--- src/rtl/cruise_speed_sequencer.sv ---
// Cruise speed sequencer: forwards pedals in manual mode, steps the speed FSM
// one level at a time toward a latched target in cruise mode, and flags faults.
module cruise_speed_sequencer #(
  parameter int unsigned DWELL_CYCLES   = 4,
  parameter int unsigned TIMEOUT_CYCLES = 8
) (
  input  logic       clock,
  input  logic       reset,
  input  logic       keys,
  input  logic       driver_brake,
  input  logic       driver_accel,
  input  logic       cruise_set,
  input  logic       cruise_cancel,
  input  logic [1:0] target_speed,
  input  logic [1:0] speed_fb,
  output logic       brake,
  output logic       accelerate,
  output logic       cruise_active,
  output logic       fault
);

  typedef enum logic [2:0] {
    IDLE,
    ENGAGED,
    STEP,
    WAIT_FB,
    DWELL,
    FAULT
  } state_t;

  localparam logic [7:0] DWELL_LAST   = 8'(DWELL_CYCLES - 1);
  localparam logic [7:0] TIMEOUT_LAST = 8'(TIMEOUT_CYCLES - 1);

  state_t     state_q, state_d;
  logic [7:0] count_q, count_d;
  logic [1:0] target_q, target_d;
  logic [1:0] start_q, start_d;
  logic       up_q, up_d;
  logic       brake_q, brake_d;
  logic       accel_q, accel_d;
  logic       cruising;
  logic [1:0] expected_fb;

  assign cruising    = (state_q == ENGAGED) || (state_q == STEP) ||
                       (state_q == WAIT_FB) || (state_q == DWELL);
  // Speed the FSM should report once the last commanded step has landed.
  assign expected_fb = up_q ? (start_q + 2'd1) : (start_q - 2'd1);

  always_comb begin
    state_d  = state_q;
    count_d  = count_q;
    target_d = target_q;
    start_d  = start_q;
    up_d     = up_q;
    brake_d  = 1'b0;
    accel_d  = 1'b0;

    if (!keys) begin
      state_d = IDLE;
      count_d = 8'd0;
    end else if (cruising && (driver_brake || cruise_cancel)) begin
      state_d = IDLE;
      count_d = 8'd0;
      brake_d = driver_brake;
    end else begin
      if (cruising && cruise_set && (target_speed != 2'b00)) begin
        target_d = target_speed;
      end
      unique case (state_q)
        IDLE: begin
          brake_d = driver_brake;
          accel_d = driver_accel & ~driver_brake;
          if (cruise_set && !driver_brake && (speed_fb != 2'b00) &&
              (target_speed != 2'b00)) begin
            target_d = target_speed;
            state_d  = ENGAGED;
          end
        end
        // The step command is registered here so it is high during STEP.
        ENGAGED: begin
          if (speed_fb != target_q) begin
            up_d    = (speed_fb < target_q);
            start_d = speed_fb;
            accel_d = (speed_fb < target_q);
            brake_d = (speed_fb > target_q);
            state_d = STEP;
          end
        end
        STEP: begin
          state_d = WAIT_FB;
          count_d = 8'd0;
        end
        WAIT_FB: begin
          if (speed_fb == expected_fb) begin
            state_d = DWELL;
            count_d = 8'd0;
          end else if ((speed_fb != start_q) || (count_q == TIMEOUT_LAST)) begin
            state_d = FAULT;
          end else begin
            count_d = count_q + 8'd1;
          end
        end
        DWELL: begin
          if (speed_fb != expected_fb) begin
            state_d = FAULT;
          end else if (count_q == DWELL_LAST) begin
            state_d = ENGAGED;
            count_d = 8'd0;
          end else begin
            count_d = count_q + 8'd1;
          end
        end
        FAULT: begin
          if (cruise_cancel) begin
            state_d = IDLE;
            count_d = 8'd0;
          end
        end
        default: state_d = IDLE;
      endcase
    end
  end

  always_ff @(posedge clock) begin
    if (reset) begin
      state_q  <= IDLE;
      count_q  <= 8'd0;
      target_q <= 2'b00;
      start_q  <= 2'b00;
      up_q     <= 1'b0;
      brake_q  <= 1'b0;
      accel_q  <= 1'b0;
    end else begin
      state_q  <= state_d;
      count_q  <= count_d;
      target_q <= target_d;
      start_q  <= start_d;
      up_q     <= up_d;
      brake_q  <= brake_d;
      accel_q  <= accel_d;
    end
  end

  assign brake         = brake_q;
  assign accelerate    = accel_q;
  assign cruise_active = cruising;
  assign fault         = (state_q == FAULT);

endmodule

--- config.mk ---
export PLATFORM = ihp-sg13g2
export DESIGN_NAME = cruise_speed_sequencer
export DESIGN_NICKNAME = d
export VERILOG_FILES = /design/src/rtl/cruise_speed_sequencer.sv
export SDC_FILE = /design/constraint.sdc
export NUM_CORES = 1
export LEC_CHECK = 0
export BUFFER_PORTS_ARGS = -buffer_cell sg13g2_buf_2
export CAP_MARGIN = 0
export CORE_UTILIZATION = 35
export DETAILED_ROUTE_END_ITERATION = 6
export GPL_TIMING_DRIVEN = 0
export SYNTH_ARGS = -nofsm -noshare
export SYNTH_HDL_FRONTEND = slang
export SYNTH_SLANG_ARGS = --single-unit
--- constraint.sdc ---
create_clock -name clock -period 1.3 [get_ports clock]
set_input_delay 0.195 -clock clock [delete_from_list [all_inputs] [get_ports clock]]
set_output_delay 0.195 -clock clock [all_outputs]
set_load 0.03 [all_outputs]
# Word-level counts from Yosys, hierarchy flattened
# Cells that the tools add are included.
[word_totals] ff_bits=18 word_cells=79
[classes] add_sub_neg=3 n_lt_le_gt_ge=2 n_eq_ne=18 n_mux=23 bitwise=4 reduce_logical=22
[ops] operator="$mux W8" n=5
[ops] operator="$pmux W8 S4" n=1
[ops] operator="$mux W3" n=7
[ops] operator="$pmux W3 S6" n=1
[ops] operator="$add A8 B1 Y8 const B" n=1
[ops] operator="$eq A8 B2 Y1 const B" n=1
[ops] operator="$eq A8 B3 Y1 const B" n=1
[ops] operator="$mux W2" n=4
[ops] operator="$reduce_and A4 Y1" n=2
[ops] operator="$eq A3 B2 Y1 const B" n=2
[ops] operator="$eq A3 B3 Y1 const B" n=2
[ops] operator="$logic_and A1 B1 Y1" n=6
[ops] operator="$ne A2 B2 Y1" n=3
[ops] operator="$ne A2 B2 Y1 const B" n=3
[ops] operator="$ne A3 B1 Y1 const B" n=2
[ops] operator="$logic_or A1 B1 Y1" n=5
[ops] operator="$reduce_and A5 Y1" n=1
[ops] operator="$pmux W1 S2" n=2
[ops] operator="$reduce_bool A2 Y1" n=2
[ops] operator="$reduce_bool A4 Y1" n=1
[ops] operator="$eq A3 B1 Y1 const B" n=1
[ops] operator="$logic_not A3 Y1" n=1
[ops] operator="$mux W1" n=3
[ops] operator="$ne A3 B3 Y1 const B" n=1
[ops] operator="other kinds (12)" n=14

# Longest topological paths before layout
# Gate-level depths: netlist (run 1).
[depth] depth_word=9 mapped_depth=7 depth_no_buf=6

# Worst setup path before layout (run 1)
# OpenSTA, ideal clock, no wires.
[synth_path] kind="register to register" startpoint="register state_q[1]" endpoint="register state_q[2]" arrival_time_ns=1.033 t_required_ns=1.159 setup_slack_ns=0.125 stages_incl_launch_ff=7 n_path_buf=1 cell_sequence="dfrbpq_1 -> nor2_1 -> xnor2_1 -> nand2b_1 -> nand2_1 -> buf_1 -> a221oi_1"
[synth_via] elab_chain_len=6
[synth_lines] element="start, declared" line_no="34" text="state_t state_q, state_d;"
[synth_lines] element="start signal, assigned" line_no="134" text="state_q <= state_d;"
[synth_lines] element="$eq A3 B1 Y1 or $eq A3 B2 Y1 (tied branches)" line_no="44" text="assign cruising = (state_q == ENGAGED) || (state_q == STEP) ||"
[synth_lines] element="$logic_or A1 B1 Y1 (2 in a row)" line_no="44"
[synth_lines] element="$logic_or A1 B1 Y1 (*)" line_no="45" text="(state_q == WAIT_FB) || (state_q == DWELL);"
[synth_lines] element="named net cruise_active" line_no="18" text="output logic cruise_active,"
[synth_lines] element="$logic_and A1 B1 Y1 (*)" line_no="61" text="end else if (cruising && (driver_brake || cruise_cancel)) begin"
[synth_lines] element="$reduce_or A3 Y1 (no line) (*)"
# The timed path passes the listed nets; every way through them passes the cells marked *.
# A chain may end at the register's enable or synchronous reset.

# Final worst setup path (run 1)
[layout_path] startpoint="register start_q[1]" endpoint="register count_q[5]"
[layout_via] elab_chain_len=5
[layout_lines] element="start, declared" line_no="37" text="logic [1:0] start_q, start_d;"
[layout_lines] element="start signal, assigned" line_no="137" text="start_q <= start_d;"
[layout_lines] element="$sub A2 B1 Y2 or $add A2 B1 Y2 (tied branches)" line_no="47" text="assign expected_fb = up_q ? (start_q + 2'd1) : (start_q - 2'd1);"
[layout_lines] element="$mux W2" line_no="47"
[layout_lines] element="$eq A2 B2 Y1 or $ne A2 B2 Y1 (tied branches)" line_no="94, 104"
[layout_lines] element="$ne A3 B3 Y1 (no line), or another cell as far along"
[layout_lines] element="$reduce_and A4 Y1 (no line) or $pmux W8 S4 (tied branches)"
[layout_lines] element="end signal, assigned" line_no="135" text="count_q <= count_d;"
[layout_lines] element="end, declared" line_no="35" text="logic [7:0] count_q, count_d;"
# Several ways; a longest one is shown, not always the timed one.

==> results of run 1 <==
[timing repair]
item,4_1_cts,5_1_grt
gates resized for setup,7,16
setup buffers,9,7
pin swaps,7,18
endpoints found under the setup margin,9,12
hold endpoints to repair,0,0
hold buffers,0,0
[final timing paths]
kind / start / depth (start not counted) / end / slack (ns)
worst max-delay path: start_q[1] / 8 / count_q[5] / -0.01
worst min-delay path: reset / 2 / start_q[0] / 0.17
worst max register to register: start_q[1] / 8 / count_q[5] / -0.01
worst min register to register: up_q / 2 / up_q / 0.31
[stage by stage]
stage / cells / cell area [µm²] / power [mW] / setup WS (ns)
floorplan: 172 / 2330 / 0.844 / 0.125
global placement: 186 / 2460 / 0.879 / -0.172
detailed placement: 191 / 2490 / 0.881 / -0.232
CTS: 206 / 2670 / 1.15 / 0.00278
global route: 210 / 2790 / 1.21 / -0.109
finish: 210 / 2790 / 1.16 / -0.0108
[placed cells by master, fill, tap and decap left out, drive strengths merged]
master / count
buf: 42
tiehi: 18
dfrbpq: 18
inv: 17
nor2: 13
nor2b: 11
nor3: 11
a21oi: 10
nand2: 10
o21ai: 9
a221oi: 8
mux2: 6
nand2b: 5
and2: 5
xnor2: 4
and3: 4
nand3b: 4
nand3: 4
a22oi: 3
nor4: 3
and4: 2
a21o: 2
or4: 1
[layer usage]
layer | part of all wire | global-route usage
Metal3 | 0.41 | 0.0700
Metal5 | 0 | 0
Metal2 | 0.57 | 0.111
Metal4 | 0.021 | 0
[where the power goes]
group	switching [mW]	total [mW]	internal [mW]
Clock	0.120	0.265	0.146
Sequential	0.00367	0.762	0.759
Combinational	0.0716	0.131	0.0598
[cell families after synthesis]
group	after synthesis	synth area share
AND/OR/NAND/NOR	73	0.304
XOR/XNOR	4	0.0263
buffers and inverters	21	0.0584
AO/OA/AOI/OAI	32	0.157
other	1	0.00329
multiplexers	6	0.0510
flip-flops	18	0.400
[flip-flops by register name, summed over array words and instances, names as in the netlist]
signal,count
target_q,2
up_q,1
state_q,3
accelerate,1
start_q,2
count_q,8
brake,1
[layout make-up]
| class | count | area (µm²) |
|---|---|---|
| plain buffers | 5 | 39.9 |
| multi-input cells | 115 | 1240 |
| inverters | 15 | 81.6 |
| clock buffers | 5 | 72.6 |
| fillers | 380 | 3160 |
| clock inverters | 2 | 10.9 |
| repair buffers | 32 | 327 |
| tie cells | 18 | 131 |
| flip-flops and latches | 18 | 884 |
==> key figures, run 1 <==
Job
  – Number of max-cap violations: 0

Detailed routing
  – Vias: 1194
  – 1st-pass router iterations: 4
  – DR vias/cell: around 5.7
  – Detail Route Metal3 WL: 1.65 mm
  – WL per Instance: between 15 and 20 µm
  – Drt drc: 0
  – DRT iter0 DRCs: 51
  – Metal4 routed WL: 85 µm
  – WL final: 4.05 mm
  – Routed Metal2 length: approximately 2.3 mm
  – Final antenna-violating net count: 0

GRT
  – Global route overflow: 0
  – GR Util All Layers: 0.0441
  – First-pass GRT wire length: 6.50 mm
  – Largest net degree at the start of global routing: 9
  – Vias in the first global route: 1179
  – Initial antenna violation count: 0

Yosys
  – Yosys top cell area share: 0.400
  – Synth unique cells: 25
  – Top FF cell, synth: dfrbpq_1
  – Netlist Area Pre-Place: between 2000 and 2500 µm²
  – Yosys reg bits: 18
  – Most numerous cell in the Yosys netlist: dfrbpq_1
  – Syn Area/Cell: approximately 14 µm²
  – Post-synthesis sequential area ratio: 0.400
  – Dominant cells by area after synthesis: dfrbpq_1 40%, a221oi_1 5.3%, nor2b_1 4.5%
  – Cell taking the most area after synthesis: dfrbpq_1
  – Cell count after synthesis: 155
  – Yosys warning count: 1
  – Synth top cells by count: 18 x dfrbpq_1, 15 x inv_1, 13 x nor2_1

Floorplan
  – Starting density of the core: 0.371
  – Height of the chip: approximately 110 µm
  – Tap cells: 0
  – Die Area: 13100 µm²
  – Die width: 114 µm
  – Placeable Area: ~6000 µm²
  – Cell Rows: 20
  – Top Ports: 15

Timing
  – RSZ-0062 raised after global routing: true
  – Final Hold Vio Count: 0
  – Post-route minimum period: 1.31 ns
  – PnR worst setup slack: -0.0108 ns
  – Setup TNS: -0.0108 ns
  – # setup viols final: 1
  – Worst Skew: 0.00193 ns
  – Fmax: about 760 MHz
  – Max-fanout violation count: 0
  – Worst Tran Pin Value: 0.233 ns
  – Tcrit/Tclk final: 1.01
  – Final hold slack: 0.173 ns
  – Max transition margin: 0.907
  – Fin. max-slew vios: 0

Power and ir drop
  – Power Dens Cells: 416 nW/µm²
  – Worst vdd ir: about 0.0044 V
  – Pleak: between 200 and 250 nW

Clock network
  – CTS HTree Levels: 2
  – Total CTS buffers: 5
  – Clock Tree Root: buf_4
  – Clk slew on worst S/H paths: 0.04 ns
  – Skew-Pair Late Insertion Delay: 0.18 ns
  – CTS tree: done
  – TritonCTS Sinks: 18
  – Clk buf depth: 2

Critical path
  – Crit path buf inv count: 2
  – Critical path class: reg2reg
  – Worst Path Required: 1.36 ns
  – Critical path arrival: 1.37 ns
  – Worst path slowest cell: mux2_2
  – Critical Path End Type: flop
  – Slowest cell delay on critical path: approximately 0.22 ns
  – CP max FO: 7
  – Cell family contributing the most delay on the critical path: compound AO/OA/AOI/OAI gates
  – Crit path top cell by count: xnor2_1
  – CP cell instances: xnor2_1, xnor2_1, mux2_2, buf_8, buf_1, a21o_2, a21oi_1, nor3_2
  – Critical path startpoint category: flop

Finish
  – Share of cells above drive strength 1: 0.195
  – Area growth syn-to-layout: 26.3%
  – Final layout net count: between 200 and 250
  – Final core occ: 0.468
  – Diode count: 0

Run status
  – Status: finished with violations
  – Violated checks: setup timing

Placement
  – Port Buffers: 14
  – GPL Wtd Cong: 0.452
  – Final HPWL DP: 2.98 mm

Hold path
  – Hold Path Class: in2reg
(Power assumes the default switching activity.)
==> run 2, diff against run 1 <==
- ABC_AREA: default -> 1
==> run 2 against run 1 <==
  * The flow now finishes without violations
  * Final area shrank 1.4%
  * Power up 13%
  * Core utilization down 4.4 points
  * Non-clock buffer count decreased by 18
  * Flip-flop and latch count is the same
  * Clock power grew 7%
  * Clock-buffer cell count unchanged
  * First-iteration DRC count rose by 35%
  * Highest routed layer unchanged
  * Critical endpoint is now count_q[4]
  * Cell count grew 5.7%
  * Synthesized cell count up 17%
  * Die area increased by 5.1%
==> key figures, run 2 <==
Critical path
  – Cell family contributing the most delay on the critical path: simple AND/OR/NAND/NOR gates
  – Critical path class: reg2reg
  – Slowest cell delay on critical path: 0.20 ns
  – Reg-to-reg startpoint: start_q[1]
  – Capture point of the worst reg-to-reg path: count_q[4]
  – Crit path top cell by count: nand2_2
  – Reg2Reg Depth: 11
  – Critical path startpoint category: flop
  – Critical path arrival: about 1.3 ns
  – R2r setup slk: between 0.1 and 0.15 ns
  – Critical Path End Type: flop
  – CP cell instances: xor2_1, nand2_1, nand2_1, nand2_2, nand2_2, nand2_2, nor2_2, buf_8, buf_4, nand2_2, a21oi_1
  – Crit path buf inv count: 2
  – CP max FO: 8
  – Worst path slowest cell: dfrbpq_2
  – Worst Path Required: approximately 1.4 ns

GRT
  – Vias in the first global route: between 1000 and 1500
  – Initial antenna violation count: 0
  – GR Util All Layers: 0.0413
  – Largest net degree at the start of global routing: 9
  – First-pass GRT wire length: 6.29 mm
  – Global route overflow: 0

Yosys
  – Synth top cells by count: 34 x nand2_1, 24 x nor2_1, 18 x dfrbpq_1
  – Netlist Area Pre-Place: 2370 µm²
  – Yosys top cell area share: 0.372
  – Most numerous cell in the Yosys netlist: nand2_1
  – Dominant cells by area after synthesis: dfrbpq_1 37%, nand2_1 10%, nor2_1 7.4%
  – Cell count after synthesis: between 150 and 200
  – Cell taking the most area after synthesis: dfrbpq_1
  – Top FF cell, synth: dfrbpq_1
  – Synth unique cells: 24
  – Yosys warning count: 1
  – Post-synthesis sequential area ratio: 0.372
  – Yosys reg bits: 18
  – Syn Area/Cell: 13.1 µm²

Timing
  – Final Hold Vio Count: 0
  – Fin. max-slew vios: 0
  – Final hold slack: 0.209 ns
  – Max transition margin: 0.915
  – Post-route minimum period: about 1.2 ns
  – Worst Tran Pin Value: ~0.21 ns
  – Worst Skew: roughly 0.0053 ns
  – Tcrit/Tclk final: 0.919
  – PnR worst setup slack: 0.106 ns
  – Fmax: 837 MHz
  – # setup viols final: 0
  – Max-fanout violation count: 0

Placement
  – Final HPWL DP: roughly 3 mm
  – Dpl ws: -0.145 ns
  – GPL Wtd Cong: 0.468
  – Port Buffers: 14

Hold path
  – Hold Crit Endpoint: brake
  – Startpoint of the worst hold path: keys
  – Hold Path Class: in2reg
  – Worst hold stages: 3

Finish
  – Largest registers: count_q x8, state_q x3
  – FF+latch area: between 800 and 900 µm²
  – Share of cells above drive strength 1: 0.234
  – Final core occ: 0.424
  – Max reg flops: 8
  – Final layout net count: 233
  – Fill cells: 428
  – Reg with most FFs: count_q
  – Diode count: 0
  – Area of the multi-input gates: 1330 µm²
  – Most frequent cells in the layout: 33 x nand2_1, 23 x nor2_1, 18 x inv_1, 18 x tiehi, 16 x a21oi_1
  – Area growth syn-to-layout: 16.0%
  – Most common cell after layout, fill and taps aside: nand2_1

Power and ir drop
  – Worst vdd ir: 0.00721 V
  – Pleak: 239 nW
  – Power Dens Cells: around 480 nW/µm²
  – Power Total: 1.31 mW

Detailed routing
  – DRT iter0 DRCs: 69
  – Vias: ~1100
  – Drt drc: 0
  – DR vias/cell: just over 5
  – WL final: 3.70 mm
  – WL per Instance: ~17 µm
  – Final antenna-violating net count: 0
  – 1st-pass router iterations: 4

Floorplan
  – Die Area: 13700 µm²
  – Starting density of the core: 0.366
  – Placeable Area: around 6500 µm²
  – Top Ports: 15
  – Tap cells: 0
  – Height of the chip: 117 µm
  – Die width: about 120 µm
  – Cell Rows: 21

Clock network
  – Clk buf depth: 2
  – Skew-Pair Late Insertion Delay: approximately 0.19 ns
  – Total CTS buffers: 5
  – TritonCTS Sinks: 18
  – Clk slew on worst S/H paths: 0.04 ns
  – Clock Tree Root: buf_4
  – CTS tree: done
  – CTS HTree Levels: 2

Job
  – Number of max-cap violations: 0

Run status
  – Status: completed
run 2: changes by cell type after synthesis, sizes merged, moves of 6 or more:
cell / delta
a21oi: +8
nand2: +35
a221oi: -8
mux2: -6
nor3: -6
nor2: +16
run 2: how the worst max path moves through the flow:
stage / cells after the start / slack, ns / start / end
after floorplan: 8 / 0.18 / state_q[1] / target_q[0]
after global placement: 11 / 0.08 / speed_fb[1] / count_q[1]
after detailed placement: 13 / -0.14 / speed_fb[1] / count_q[0]
after CTS: 11 / 0.004 / start_q[1] / count_q[4]
after global routing: 12 / -0.0004 / start_q[1] / count_q[0]
final: 11 / 0.11 / start_q[1] / count_q[4]
run 2: routing by layer:
metal	track usage	up-vias	routed length [µm]
Metal3	0.0624	10	1540
Metal5	0	-	0
Metal4	0	0	43
Metal2	0.109	453	2120
Metal1	-	653	-
run 2: power breakdown:
group,internal (mW),switching [mW]
logic,0.0966,0.145
registers,0.777,0.0126
clock network,0.146,0.137
run 2: kinds of logic (layout without fill, tap and decap cells):
| family | Yosys count | after routing | synth area share |
|---|---|---|---|
| flops | 18 | 18 | 0.372 |
| xor+xnor | 13 | 13 | 0.0797 |
| buf+inv | 21 | 45 | 0.0651 |
| simple gates | 99 | 99 | 0.362 |
| compound gates | 29 | 29 | 0.118 |
| other cells | 1 | 18 | 0.00307 |
run 2: metrics by stage:
stage	area (µm²)	TNS [ns]	std cells
final	2750	0	222
after CTS	2710	0	220
after global placement	2620	0	212
after detailed placement	2630	-0.829	213
after floorplan	2490	0	198
after global routing	2750	-0.000437	222
run 2: worst reg2reg max path: stages, from the launching register on:
cell and delay [ns]:
dfrbpq_2 0.20, xor2_1 0.14, nand2_1 0.07, nand2_1 0.06
nand2_2 0.09, nand2_2 0.06, nand2_2 0.05, nor2_2 0.09
buf_8 0.09, buf_4 0.12, nand2_2 0.05, a21oi_1 0.06
run 2: area by class of cell:
type | count | share of cell area
multi-input combinational | 141 | 0.485
sequential | 18 | 0.324
timing repair buffer | 17 | 0.0568
tie | 18 | 0.0476
inverter | 19 | 0.0396
clock buffer | 5 | 0.0264
buffer | 2 | 0.0172
clock inverter | 2 | 0.00396
run 2: what timing repair did:
item                                    CTS  global route
gates resized for setup                   2             7
setup buffers                             0             2
endpoints found under the setup margin    6             8
hold buffers                              0             0
pin swaps                                 0             2
==> run 3, diff against run 2 <==
- clock period: 1.3 -> 1.5 ns (I/O delays scaled with it)
==> run 3 against run 2 <==
  * Global-route usage is essentially flat
  * Flip-flop and latch count is the same
  * Sequential share of layout area grew 0.12 points
  * Largest power group unchanged
  * Register-to-register slack gained 0.099 ns
  * Critical path depth is the same
  * First-iteration DRC count shrank 10%
  * Combinational power shrank 16%
  * Hold slack gained 0.031 ns
==> key figures, run 3 (synthesis results as in run 2) <==
Run status
  – Status: completed

Detailed routing
  – Final antenna-violating net count: 0
  – WL final: 3.67 mm
  – Vias: 1098
  – WL per Instance: 16.7 µm
  – 1st-pass router iterations: 4
  – Drt drc: 0
  – DRT iter0 DRCs: 62
  – DR vias/cell: 4.99

Floorplan
  – Placeable Area: 6480 µm²
  – Die Area: ~14000 µm²
  – Starting density of the core: 0.366
  – Die width: 117 µm
  – Height of the chip: 117 µm
  – Top Ports: 15
  – Cell Rows: 21
  – Tap cells: 0

Clock network
  – Post-CTS Repair Setup Buffers: 0
  – CTS HTree Levels: 2
  – Post-CTS Hold Fix Bufs: 0
  – TritonCTS Sinks: 18
  – CTS tree: done
  – Clock Tree Root: buf_4
  – Clk slew on worst S/H paths: about 0.040 ns
  – CTS resizes: 0
  – Clk buf depth: 2
  – Total CTS buffers: 5
  – Skew-Pair Late Insertion Delay: 0.19 ns

Critical path
  – Critical path arrival: 1.36 ns
  – Crit path buf inv count: 2
  – Reg2Reg Depth: 11
  – Capture point of the worst reg-to-reg path: count_q[4]
  – Critical path startpoint category: flop
  – CP max FO: 8
  – R2r setup slk: 0.21 ns
  – Worst path slowest cell: dfrbpq_1
  – Critical Path End Type: flop
  – Critical path class: reg2reg
  – Cell family contributing the most delay on the critical path: simple AND/OR/NAND/NOR gates
  – Reg-to-reg startpoint: start_q[1]
  – CP cell instances: xor2_1, nand2_1, nand2_1, nand2_2, nand2_2, nand2_2, nor2_2, buf_8, buf_2, nand2_2, a21oi_1
  – Slowest cell delay on critical path: approximately 0.22 ns
  – Worst Path Required: 1.56 ns
  – Crit path top cell by count: nand2_2

Timing
  – Worst Tran Pin Value: 0.216 ns
  – PnR worst setup slack: approximately 0.21 ns
  – Post-route minimum period: 1.29 ns
  – RSZ-0062 raised after global routing: false
  – # setup viols final: 0
  – Setup TNS: 0 ns
  – Worst Skew: 0.00451 ns
  – Fmax: 772 MHz
  – Final Hold Vio Count: 0
  – Fin. max-slew vios: 0
  – Tcrit/Tclk final: 0.863
  – Max-fanout violation count: 0
  – Max transition margin: 0.914

Finish
  – Most common cell after layout, fill and taps aside: nand2_1
  – Fin area: 2710 µm²
  – Area growth syn-to-layout: 14.6%
  – Fill cells: 428
  – Max reg flops: 8
  – Final core occ: 0.419
  – Diode count: 0
  – Share of cells above drive strength 1: 0.209
  – Largest registers: count_q x8, state_q x3
  – Final layout net count: 231
  – Most frequent cells in the layout: 34 x nand2_1, 23 x nor2_1, 19 x inv_1, 18 x dfrbpq_1, 18 x tiehi
  – Reg with most FFs: count_q

Power and ir drop
  – Internal Power: about 880 µW
  – Pleak: ~240 nW
  – Power Dens Cells: 417 nW/µm²
  – Worst vdd ir: between 0.006 and 0.007 V
  – Switch share: 0.223
  – Register share of total power: 0.604
  – Clk pwr share: 0.215
  – Power Total: 1.13 mW
  – Combinational group share of total power: 0.180
  – Net Sw Power: 252 µW

GRT
  – GR Util All Layers: 0.0414
  – Largest net degree at the start of global routing: 9
  – Global route overflow: 0
  – Initial antenna violation count: 0
  – Vias in the first global route: 1169
  – First-pass GRT wire length: 6.31 mm

Placement
  – Dpl ws: approximately 0.025 ns
  – Placed instance area: 2630 µm²
  – Final HPWL DP: 2.93 mm
  – GPL Wtd Cong: 0.468
  – Port Buffers: 14

Job
  – Number of max-cap violations: 0

Hold path
  – Hold Crit Endpoint: brake
  – Worst hold stages: 3
  – Hold Path Class: in2reg
  – Startpoint of the worst hold path: keys
-- run 3: cell types whose count changed in the layout (fill, tap and decap cells not counted) --
cell | before | now
dfrbpq_1 | 14 | 18
dfrbpq_2 | 4 | 0
buf_1 | 2 | 0
buf_2 | 14 | 15
buf_4 | 6 | 5
inv_1 | 18 | 19
inv_2 | 3 | 2
nand2_1 | 33 | 34
nand2_2 | 12 | 11
-- run 3: layout make-up --
type / instances / area (µm²) / share of cell area
inverter: 19 / 107 / 0.0394
timing repair buffer: 15 / 136 / 0.0501
multi-input combinational: 141 / 1330 / 0.489
clock buffer: 5 / 72.6 / 0.0267
clock inverter: 2 / 10.9 / 0.00401
tie: 18 / 131 / 0.0481
sequential: 18 / 882 / 0.325
buffer: 2 / 47.2 / 0.0174
-- run 3: how the worst max path moves through the flow --
| stage | start | endpoint | slack (ns) | cells after the start |
|---|---|---|---|---|
| final | start_q[1] | count_q[4] | 0.21 | 11 |
| after global routing | start_q[1] | count_q[0] | 0.08 | 12 |
| after CTS | start_q[1] | count_q[4] | 0.12 | 11 |
| after detailed placement | speed_fb[1] | count_q[0] | 0.03 | 13 |
| after global placement | speed_fb[1] | count_q[1] | 0.25 | 11 |
| after floorplan | state_q[1] | target_q[0] | 0.38 | 8 |
-- run 3: power by group through the flow --
stage / sequential, mW / combinational, mW / clock, mW
floorplan: 0.691 / 0.151 / 0
global placement: 0.691 / 0.202 / 0
detailed placement: 0.691 / 0.204 / 0
CTS: 0.683 / 0.205 / 0.255
global route: 0.684 / 0.232 / 0.275
finish: 0.683 / 0.204 / 0.243
-- run 3: per-layer routing --
layer	GRT usage	part of all wire	wire length, µm
Metal4	0	0.016	60
Metal5	0	0	0
Metal3	0.0627	0.42	1540
Metal2	0.109	0.56	2070
-- run 3: per-stage QoR --
stage          std cells  hold slack [ns]
6_report             220            0.239
5_1_grt              220            0.237
3_3_place_gp         212            0.284
4_1_cts              220            0.239
2_1_floorplan        198            0.274
3_5_place_dp         213            0.287
-- run 3: tightest hold or removal path, stage by stage --
cell and delay (ns):
buf_2 0.07, nand2_1 0.06, a21oi_1 0.04
